[src/rtl/i2s_rx_sync_if.sv]
// Stereo sample stream leaving the I2S receiver: a signed left/right pair
// with a valid/ready handshake and the sticky overflow flag.
interface i2s_rx_sync_if #(
    parameter int BITSIZE = 16
);
    logic signed [BITSIZE-1:0] left_chan;
    logic signed [BITSIZE-1:0] right_chan;
    logic                      valid;
    logic                      ready;
    logic                      overflow;

    modport master (output left_chan, right_chan, valid, overflow, input ready);
    modport slave  (input left_chan, right_chan, valid, overflow, output ready);
endinterface

[src/rtl/i2s_rx_sync.sv]
// Oversampling I2S capture: BCLK/LRCLK/DATA are synchronised into clk and each
// complete left+right frame is presented as a pair. Optional I2S_RX_OVERFLOW_EN.
module i2s_rx_sync #(
    parameter int BITSIZE = 16
) (
    input  logic          clk,
    input  logic          reset,
    input  logic          bclk,
    input  logic          lrclk,
    input  logic          sdata,
    i2s_rx_sync_if.master pair
);
    localparam int               CNT_W    = $clog2(BITSIZE + 1);
    localparam logic [CNT_W-1:0] LAST_BIT = CNT_W'(BITSIZE - 1);

    typedef enum logic [1:0] {IDLE, SHIFT, HOLD} state_t;
    typedef enum logic {CHAN_L = 1'b0, CHAN_R = 1'b1} chan_t;

    logic b_meta, b_s, b_d;
    logic lr_meta, lr_s;
    logic sd_meta, sd_s;

    state_t             state;
    chan_t              chan;
    logic [CNT_W-1:0]   bitcnt;
    logic               lr_prev;
    logic [BITSIZE-1:0] shreg;
    logic [BITSIZE-1:0] left_buf;

    logic               rise;
    logic               boundary;
    logic               pair_done;
    logic [BITSIZE-1:0] word;

    // Two flops per async pin; the third bclk flop only feeds edge detection.
    always_ff @(posedge clk or posedge reset) begin
        if (reset) begin
            b_meta  <= 1'b0;
            b_s     <= 1'b0;
            b_d     <= 1'b0;
            lr_meta <= 1'b0;
            lr_s    <= 1'b0;
            sd_meta <= 1'b0;
            sd_s    <= 1'b0;
        end else begin
            // NOTE: non-blocking assignments make every flop sample the old
            // value of its predecessor, which is what turns this into a chain.
            b_meta  <= bclk;
            b_s     <= b_meta;
            b_d     <= b_s;
            lr_meta <= lrclk;
            lr_s    <= lr_meta;
            sd_meta <= sdata;
            sd_s    <= sd_meta;
        end
    end

    assign rise      = b_s & ~b_d;
    assign boundary  = rise && (lr_s != lr_prev);
    assign word      = {shreg[BITSIZE-2:0], sd_s};
    assign pair_done = rise && !boundary && (state == SHIFT) &&
                       (chan == CHAN_R) && (bitcnt == LAST_BIT);

    always_ff @(posedge clk or posedge reset) begin
        if (reset) begin
            state           <= IDLE;
            chan            <= CHAN_L;
            bitcnt          <= '0;
            lr_prev         <= 1'b0;
            shreg           <= '0;
            // NOTE: left_buf is a plain register, not a memory, so clearing it
            // on reset costs nothing and keeps the pair path free of X.
            left_buf        <= '0;
            pair.left_chan  <= '0;
            pair.right_chan <= '0;
            pair.valid      <= 1'b0;
        end else begin
            if (rise) begin
                lr_prev <= lr_s;
                if (boundary) begin
                    // The boundary edge is the one-bit delay slot: its data is dropped.
                    bitcnt <= '0;
                    if (!lr_s) begin
                        state <= SHIFT;
                        chan  <= CHAN_L;
                    end else if (state == HOLD && chan == CHAN_L) begin
                        state    <= SHIFT;
                        chan     <= CHAN_R;
                        left_buf <= shreg;
                    end else begin
                        // Short or orphaned left word: skip the right word too.
                        state <= IDLE;
                    end
                end else if (state == SHIFT) begin
                    shreg  <= word;
                    bitcnt <= bitcnt + 1'b1;
                    if (bitcnt == LAST_BIT) begin
                        state <= HOLD;
                    end
                end
            end

            // A fresh pair always wins, even in the cycle it is being accepted.
            if (pair_done) begin
                pair.left_chan  <= left_buf;
                pair.right_chan <= word;
                pair.valid      <= 1'b1;
            end else if (pair.valid && pair.ready) begin
                pair.valid <= 1'b0;
            end
        end
    end

`ifdef I2S_RX_OVERFLOW_EN
    always_ff @(posedge clk or posedge reset) begin
        if (reset) begin
            pair.overflow <= 1'b0;
        end else if (pair_done && pair.valid && !pair.ready) begin
            pair.overflow <= 1'b1;
        end
    end
`else
    assign pair.overflow = 1'b0;
`endif

endmodule
[src/flat_wrapper.sv]
// flat-port wrapper written by rule: the top's interface ports become plain ports
module i2s_rx_sync_flat 
#(
    parameter int BITSIZE = 16
)
  (clk, reset, bclk, lrclk, sdata, pair_left_chan, pair_right_chan, pair_valid, pair_overflow, pair_ready);
  i2s_rx_sync_if #(.BITSIZE(BITSIZE)) pair_i ();
  input  logic clk;
  input  logic reset;
  input  logic bclk;
  input  logic lrclk;
  input  logic sdata;
  output wire logic [$bits(pair_i.left_chan)-1:0] pair_left_chan;
  output wire logic [$bits(pair_i.right_chan)-1:0] pair_right_chan;
  output wire logic [$bits(pair_i.valid)-1:0] pair_valid;
  output wire logic [$bits(pair_i.overflow)-1:0] pair_overflow;
  input wire logic [$bits(pair_i.ready)-1:0] pair_ready;
  assign pair_left_chan = pair_i.left_chan;
  assign pair_right_chan = pair_i.right_chan;
  assign pair_valid = pair_i.valid;
  assign pair_overflow = pair_i.overflow;
  assign pair_i.ready = pair_ready;
  i2s_rx_sync #(.BITSIZE(BITSIZE)) u_core (.clk(clk), .reset(reset), .bclk(bclk), .lrclk(lrclk), .sdata(sdata), .pair(pair_i));
endmodule
[config.mk]
export PLATFORM = asap7
export DESIGN_NAME = i2s_rx_sync_flat
export DESIGN_NICKNAME = d
export VERILOG_FILES = /design/src/rtl/i2s_rx_sync_if.sv /design/src/rtl/i2s_rx_sync.sv /design/src/flat_wrapper.sv
export SDC_FILE = /design/constraint.sdc
export NUM_CORES = 1
export LEC_CHECK = 0
export ABC_AREA = 0
export BUFFER_PORTS_ARGS = -buffer_cell BUFx2_ASAP7_75t_R
export CAP_MARGIN = 20
export CELL_PAD_IN_SITES_DETAIL_PLACEMENT = 0
export CELL_PAD_IN_SITES_GLOBAL_PLACEMENT = 2
export CORE_ASPECT_RATIO = 0.6
export CORE_UTILIZATION = 35
export CORNER = WC
export CTS_BUF_LIST = BUFx2_ASAP7_75t_R
export DETAILED_ROUTE_END_ITERATION = 16
export PLACE_DENSITY_LB_ADDON = 0.1
export SETUP_SLACK_MARGIN = 2.0
export SKIP_LAST_GASP = 1
export SLEW_MARGIN = 20
export SYNTH_ARGS = -nofsm -noshare
export SYNTH_HDL_FRONTEND = slang
export SYNTH_SLANG_ARGS = --single-unit
[constraint.sdc]
# times in ps, capacitances in fF
create_clock -name clk -period 560 [get_ports clk]
set_input_delay 84 -clock clk [delete_from_list [all_inputs] [get_ports clk]]
set_output_delay 84 -clock clk [all_outputs]
set_load 3 [all_outputs]
**After elaboration in Yosys (flattened, before gate mapping)**

Index checks and enable logic that the tools add are counted.

- Flip-flop bits (word level): 81
- Input port bits: 6
- Output and inout port bits: 34
- Word-level logic and storage cells: 53

- Add/subtract/negate cells: 1
- Equal/unequal tests: 5
- Muxes and demuxes: 11
- Bitwise gates (word level): 4
- Reductions and logical operators: 16

Operators by type and width:

| kind | count |
|---|---|
| two-way mux 5 bit | 2 |
| AND reduction 3 bit | 3 |
| two-way mux 2 bit | 4 |
| logical AND 1 bit | 7 |
| nonzero test 2 bit | 3 |
| adder 5 x 1 -> 5 bit, second input constant | 1 |
| == test 5 x 4 -> 1 bit, second input constant | 1 |
| two-way mux 1 bit | 5 |
| AND reduction 4 bit | 1 |
| inverter 1 bit | 3 |
| == test 2 x 1 -> 1 bit, second input constant | 1 |
| == test 2 bit, second input constant | 1 |
| != test 2 bit, second input constant | 1 |
| AND reduction 2 bit | 1 |
| bitwise AND 1 bit | 1 |
| zero test 1 bit | 1 |
| != test 1 bit | 1 |

**Logic depth before layout (Yosys ltp)**

Gate-level depths: netlist of run 1.

- Depth after elaboration: 9
- Gate-level depth with buffers: 6
- Gate-level depth less buffers: 4

**Worst setup path after synthesis of run 1**

OpenSTA, ideal clock, no wires.

- Path kind: reg-to-reg
- From: register u_core.lr_s
- To: register u_core.pair.right_chan[15] (netlist name)
- Library setup time: 37.9 ps
- Arrival: 382.5 ps
- Data required time: 522.1 ps
- Slack: 139.6 ps
- Stages on the path, launching flop included: 7
- Buffers on the path: 2
- Period minus slack after synthesis: 420.4 ps
- Cells stage by stage: DFFASRHQNx1 -> XOR2x2 -> OR5x1 -> BUFx6f -> BUFx6f -> OA21x2 -> AOI21x1

- Cells in the longest elaborated chain, start to end: 7

Ends and longest elaborated chain:

| what | line | text |
|---|---|---|
| from (decl) | i2s_rx_sync.sv:20 | `logic lr_meta, lr_s;` |
| from (signal assigned) | i2s_rx_sync.sv:52 | `lr_s <= lr_meta;` |
| != test 1 bit | i2s_rx_sync.sv:59 | `assign boundary = rise && (lr_s != lr_prev);` |
| logical AND 1 bit | i2s_rx_sync.sv:59 |  |
| zero test 1 bit | i2s_rx_sync.sv:61 | `assign pair_done = rise && !boundary && (state == SHIFT) &&` |
| logical AND 1 bit (3 in a row) | i2s_rx_sync.sv:61 |  |
| logical AND 1 bit | i2s_rx_sync.sv:62 | `(chan == CHAN_R) && (bitcnt == LAST_BIT);` |

No other way between the ends.
A chain may end at the register's enable or synchronous reset.

**Worst setup path in the final report of run 1**

- From: register u_core.lr_s
- To: register u_core.shreg[1]

- Cells in the longest elaborated chain, start to end: 4

Ends and longest elaborated chain:

| what | line | text |
|---|---|---|
| != test 1 bit | i2s_rx_sync.sv:59 |  |
| logical AND 1 bit | i2s_rx_sync.sv:59 |  |
| inverter 1 bit (no line) | -- |  |
| AND reduction 3 bit (no line) | -- |  |
| to (signal assigned) | i2s_rx_sync.sv:95 | `shreg <= word;` |
| to (decl) | i2s_rx_sync.sv:27 | `logic [BITSIZE-1:0] shreg;` |

No other way between the ends.

==> run metrics, run 1 <==
relative slew slack 39.5%; CTS root buf BUFx2; RSZ-0062 raised after global routing false; Post-synth ARST share between 90% and 100%; drt first-iter violations 86; Cell Pwr Density 4050 nW/um2; WS Path Type reg -> reg; crit path cell chain XOR2x2 > OR5x1 > BUFx3 > AND2x2 > AOI21x1; Worst Path Max Fanout 48; Adder-Cell Fraction of Synth Area 0%; vias post-DR 3224; setup TNS 0 ps; area share of and/or/nand/nor cells after synthesis between 10% and 20%; largest family of logic cells by synthesized area compound AO/OA/AOI/OAI gates; clock latency on the worst-skew pair slightly above 100 ps; Layout area overhead 18.9%; count leader, synth DFFASRHQNx1; CTS H-Tree Depth 3; global-route wire length before repair 1600 um; Max Slew Vio Count 0; row count 34; Slowest-stage cell, CP DFFASRHQNx1; maxcap violations 0; Resized Gates After CTS 0; post-synthesis sequential area ratio between 50% and 60%; final hold viol count 0; fin crit period 476 ps; total CTS buffers 9; crit end category flip-flop; XOR/XNOR share of the synthesized area 0.930%; Clock Pin Slew Worst Setup and Hold Paths 64 ps; WL M4 56 um; Leak 638 nW; Cells after Synth 312; post-synthesis compound-gate area fraction roughly 22%; gpl congestion 0.530; count of boundary I/O pins 40; worst-margin pin slew between 150 and 200 ps; hold slack 23.4 ps; maximum VDD drop 1.27 mV; Core Footprint 144 um2; Period Utilization, post-route 84.9%; Finish-stage setup viols 0; FF+latch count, synth 81; # diodes 0; die height between 10 and 15 um; CP max stage delay 126 ps; DRC violations left 0; Final Non-Filler Cells 517; Startpoint Class flip-flop; Yosys warnings 1; post-layout util a little over two fifths; proportion of layout cells with a drive suffix above 1 29.4%; DR pass1 iterations 2; Port Buffers 38; vias in the first global route 2912; Setup Skew around 11 ps; Synth area leader DFFASRHQNx1; Max Fclk ~2.1 GHz; M3 WL 385 um; die area 202 um2; Num Clock Sinks 81; GRT Total Usage 6.15%; Mapped Area 51.8 um2; Initial Utilization 36.0%; syn avg cell area 0.166 um2; worst min path class in -> reg; Die W between 15 and 20 um; required time worst endpoint 625 ps; WL/cell 1.90 um; Crit path arrival time approximately 540 ps; library cells used by synthesis 24; placed cell count 490; CTS tree done; Max Used Layer M5; share of the synthesized area in the top cell type around three fifths; largest cells by area after synthesis DFFASRHQNx1, AOI21x1, OA21x2, INVx1, AND3x1; DP HPWL approximately 660 um; ys flop type DFFASRHQNx1; buffer depth of the longest clock path 2; total grt overflow 0; top post-synthesis cells by count DFFASRHQNx1, AOI21x1, INVx1; M2 WL 525 um; status completed; postcts setup bufs 0; Vias/cell 6.24; # nets final 450; pin count of the biggest net entering global routing between 50 and 60; routed wire length approximately 980 um; Routed Antenna Nets 0
stage by stage:
| stage | worst slack, ps | power [mW] | cell area (um2) |
|---|---|---|---|
| 2_1_floorplan | 102 | 0.179 | 55.3 |
| 3_3_place_gp | 99.3 | 0.187 | 59.2 |
| 3_5_place_dp | 96.7 | 0.188 | 59.2 |
| 4_1_cts | 85.1 | 0.251 | 60.9 |
| 5_1_grt | 67.0 | 0.261 | 61.5 |
| 6_report | 84.4 | 0.249 | 61.5 |
registers in the layout, summed over array words and instances, names as in the netlist, 2 cells and up:
| signal | cells |
|---|---|
| u_core.left_buf | 16 |
| u_core.pair.left_chan | 16 |
| u_core.pair.right_chan | 16 |
| u_core.shreg | 16 |
| u_core.bitcnt | 5 |
| u_core.state | 2 |
where the power goes:
| part | leakage [nW] | internal [mW] | switching, mW |
|---|---|---|---|
| Clock | 15.4 | 0.0173 | 0.0460 |
| Combinational | 457 | 0.0240 | 0.0213 |
| Sequential | 166 | 0.115 | 0.0254 |
| Total | 638 | 0.156 | 0.0927 |
area by class of cell:
class	instances	area, um2
fillers	759	82.2
flip-flops and latches	81	30.7
multi-input cells	165	17.2
repair buffers	58	4.78
tie cells	82	3.59
inverters	47	2.10
well taps	68	1.98
clock buffers	10	0.729
clock inverters	6	0.423
repair_timing:
action	4_1_cts	5_1_grt
hold endpoints to repair	4	5
hold buffers	7	2
endpoints found under the setup margin	0	0
placed cells by master (no fill, tap or decap), types with 3 or more instances in the layout:
cell type,netlist,routed
AND2x2,18,18
AND3x1,21,21
AO21x1,4,4
AOI21x1,66,66
BUFx2,10,62
DFFASRHQNx1,81,81
INVx1,46,45
INVx2,1,4
NAND2x1,4,4
NOR2x1,5,5
OA21x2,34,34
OR5x1,3,3
TIEHIx1,1,81
cells by family after synthesis:
family,Yosys count
buffers and inverters,64
XOR/XNOR,3
other,2
AO/OA/AOI/OAI,104
flip-flops,81
AND/OR/NAND/NOR,58
worst max-delay path: cells and delay by family, from the launching register on:
family	cells	cell delay, ps
and+or+nand+nor	2	144
DFF	1	126
buffers and inverters	1	87
xor gates and xnor gates	1	60
AOI/OAI and AO/OA	1	19
per-layer routing:
layer / GRT usage [%] / vias to the layer above
M2: 17.8 / 1896
M5: 1.32 / 0
M6: 0 / 0
M4: 2.30 / 20
M3: 9.30 / 108
M7: 0 / -
M1: - / 1200
path summary, 6_finish.rpt:
| kind | slack, ps | endpoint | cells past startpoint | start |
|---|---|---|---|---|
| hold / removal | 23 | u_core.sd_meta | 3 | sdata |
| setup / recovery | 84 | u_core.shreg[1] | 5 | u_core.lr_s |
| setup reg to reg | 84 | u_core.shreg[1] | 5 | u_core.lr_s |
| max in group asynchronous | 381 | u_core.pair.left_chan[1] | 6 | reset |
| hold reg to reg | 64 | u_core.lr_s | 1 | u_core.lr_meta |
| min in group asynchronous | 31 | u_core.lr_meta | 4 | reset |
Note: power is estimated with default switching activity, not from simulation.
==> run 2, diff against run 1 <==
Clock period 560 ps to 410 ps, I/O delays scaled along.
==> run metrics, run 2 (synthesis results as in run 1) <==
status completed; Layout area overhead 21.3%; CTS tree done; setup TNS 0 ps (unchanged); total CTS buffers 9 (unchanged); Worst Path Max Fanout 13 (-73%); Core Footprint 144 um2 (unchanged); Max Slew Vio Count 0 (unchanged); vias post-DR 3249 (+0.78%); worst-margin pin slew 174 ps (-19.5 ps); switching share of power 37.4% (+0.17 points); DRC violations left 0 (unchanged); drt first-iter violations 100 (+16%); most frequent cells in the layout DFFASRHQNx1, TIEHIx1, BUFx2; Cell Pwr Density 5530 nW/um2 (+37%); maximum VDD drop 1.78 mV (+40%); row count 34 (unchanged); area taken by multi-input logic gates 17.2 um2 (unchanged); Leak 664 nW (+4.1%); Final WS setup 13.2 ps (-71.2 ps); Sequential Power Share 54.5% (-1.7 points); proportion of layout cells with a drive suffix above 1 32.0% (+2.6 points); die height 11.4 um (unchanged); # nets final 467 (+3.8%); total grt overflow 0 (unchanged); Die W 17.7 um (unchanged); Max Fclk 2.52 GHz (+20%); Port Buffers 38 (unchanged); Fillers 778 (+2.5%); WS Path Type reg -> reg; power share of the combinational group 20.2% (+1.9 points); Final Non-Filler Cells 534 (+3.3%); maxcap violations 0 (unchanged); buffer depth of the longest clock path 2 (unchanged); die area 202 um2 (unchanged); final hold viol count 0 (unchanged); relative slew slack 45.6% (+6.1 points); clock latency on the worst-skew pair 101 ps (about the same); RSZ-0062 raised after global routing true; fin crit period 397 ps (-78.8 ps); Reg area 30.7 um2 (unchanged); routed wire length 999 um (+1.5%); WL/cell 1.87 um (-1.7%); Routed Antenna Nets 0 (unchanged); Startpoint Class flip-flop; switching pwr 0.130 mW (+40%); power share of the clock group 25.3% (about the same); gpl congestion 0.539 (+1.6%); count of boundary I/O pins 40 (unchanged); Clock Pin Slew Worst Setup and Hold Paths 64 ps (about the same); placed cell count 505 (+3.1%); GRT Total Usage 6.21% (+0.065 points); crit end category flip-flop; # diodes 0 (unchanged); Crit path arrival time 465 ps (-76 ps); worst min path class in -> async; required time worst endpoint 478 ps (-147 ps); DP HPWL 690 um (+5.0%); DR pass1 iterations 3 (+1); Vias/cell 6.08 (-2.4%); Period Utilization, post-route 96.8% (+12 points); Num Clock Sinks 81 (unchanged); global-route wire length before repair 1620 um (+1.1%); Setup Skew 11.7 ps (+0.623 ps); vias in the first global route 2969 (+2.0%); Setup Slack @ Placement 6.84 ps (-89.8 ps); CTS H-Tree Depth 3 (unchanged); Int Pwr 0.217 mW (+39%); Initial Utilization 36.0% (unchanged); CTS root buf BUFx2; pin count of the biggest net entering global routing 35 (-33%); Finish-stage setup viols 0 (unchanged)
## run 2: cell count changes in the layout (fill, tap and decap cells not counted)
cell     previous run  this run
BUFx4f              0         1
BUFx5               0         1
INVx2               4         3
BUFx6f              2         6
BUFx12f             2         0
INVx3               2         3
BUFx2              62        75
## run 2: what timing repair did
action / 4_1_cts / 5_1_grt
setup buffers: 1 / 0
endpoints found under the setup margin: 41 / 44
gates resized for setup: 1 / 11
hold buffers: 11 / 1
hold endpoints to repair: 36 / 1
## run 2: final cells by class
cell class,instances,area share [%]
well taps,68,3.16
multi-input cells,165,27.4
clock inverters,6,0.697
flip-flops and latches,81,48.9
tie cells,82,5.71
inverters,47,3.34
clock buffers,10,1.16
repair buffers,75,9.59
## run 2: path summary, 6_finish.rpt
path                                  startpoint                          to  slack, ps  depth (start not counted)
worst max-delay path            u_core.bitcnt[1]  u_core.pair.right_chan[15]         13                          5
worst min-delay path                       reset              u_core.lr_meta          8                          3
worst max register to register  u_core.bitcnt[1]  u_core.pair.right_chan[15]         13                          5
worst min register to register    u_core.lr_meta                 u_core.lr_s         66                          1
max in group asynchronous                  reset            u_core.shreg[15]        242                          4
min in group clk                           sdata              u_core.sd_meta         27                          4
## run 2: per-stage QoR
step	instance area [um2]	total power, mW	hold slack [ps]	util, %
after floorplan	55.3	0.244	42.6	-
after global placement	60.4	0.260	67.6	42.0
after detailed placement	60.4	0.261	68.3	42.0
after CTS	62.5	0.349	1.49	43.5
after global routing	62.8	0.362	2.43	43.7
final	62.8	0.347	8.41	43.7
## run 2: critical path, stage by stage (launching register included)
cell	delay [ps]
DFFASRHQNx1	110
OR4x1	68
OR3x1	66
BUFx3	53
OA21x2	46
AOI21x1	18
## run 2: power groups by stage
| stage | logic, mW | registers (mW) | clock network [mW] |
|---|---|---|---|
| final | 0.0700 | 0.189 | 0.0879 |
| after global routing | 0.0745 | 0.192 | 0.0961 |
| after CTS | 0.0697 | 0.189 | 0.0902 |
| after detailed placement | 0.0679 | 0.193 | 0 |
| after global placement | 0.0672 | 0.193 | 0 |
| after floorplan | 0.0564 | 0.187 | 0 |
## run 2: metal layers
layer	track usage, %	wire (um)	share of wire, %
M5	1.34	17	1.7
M6	0	0	0
M2	18.0	528	53
M3	9.32	390	39
M4	2.37	62	6.2
M7	0	0	0
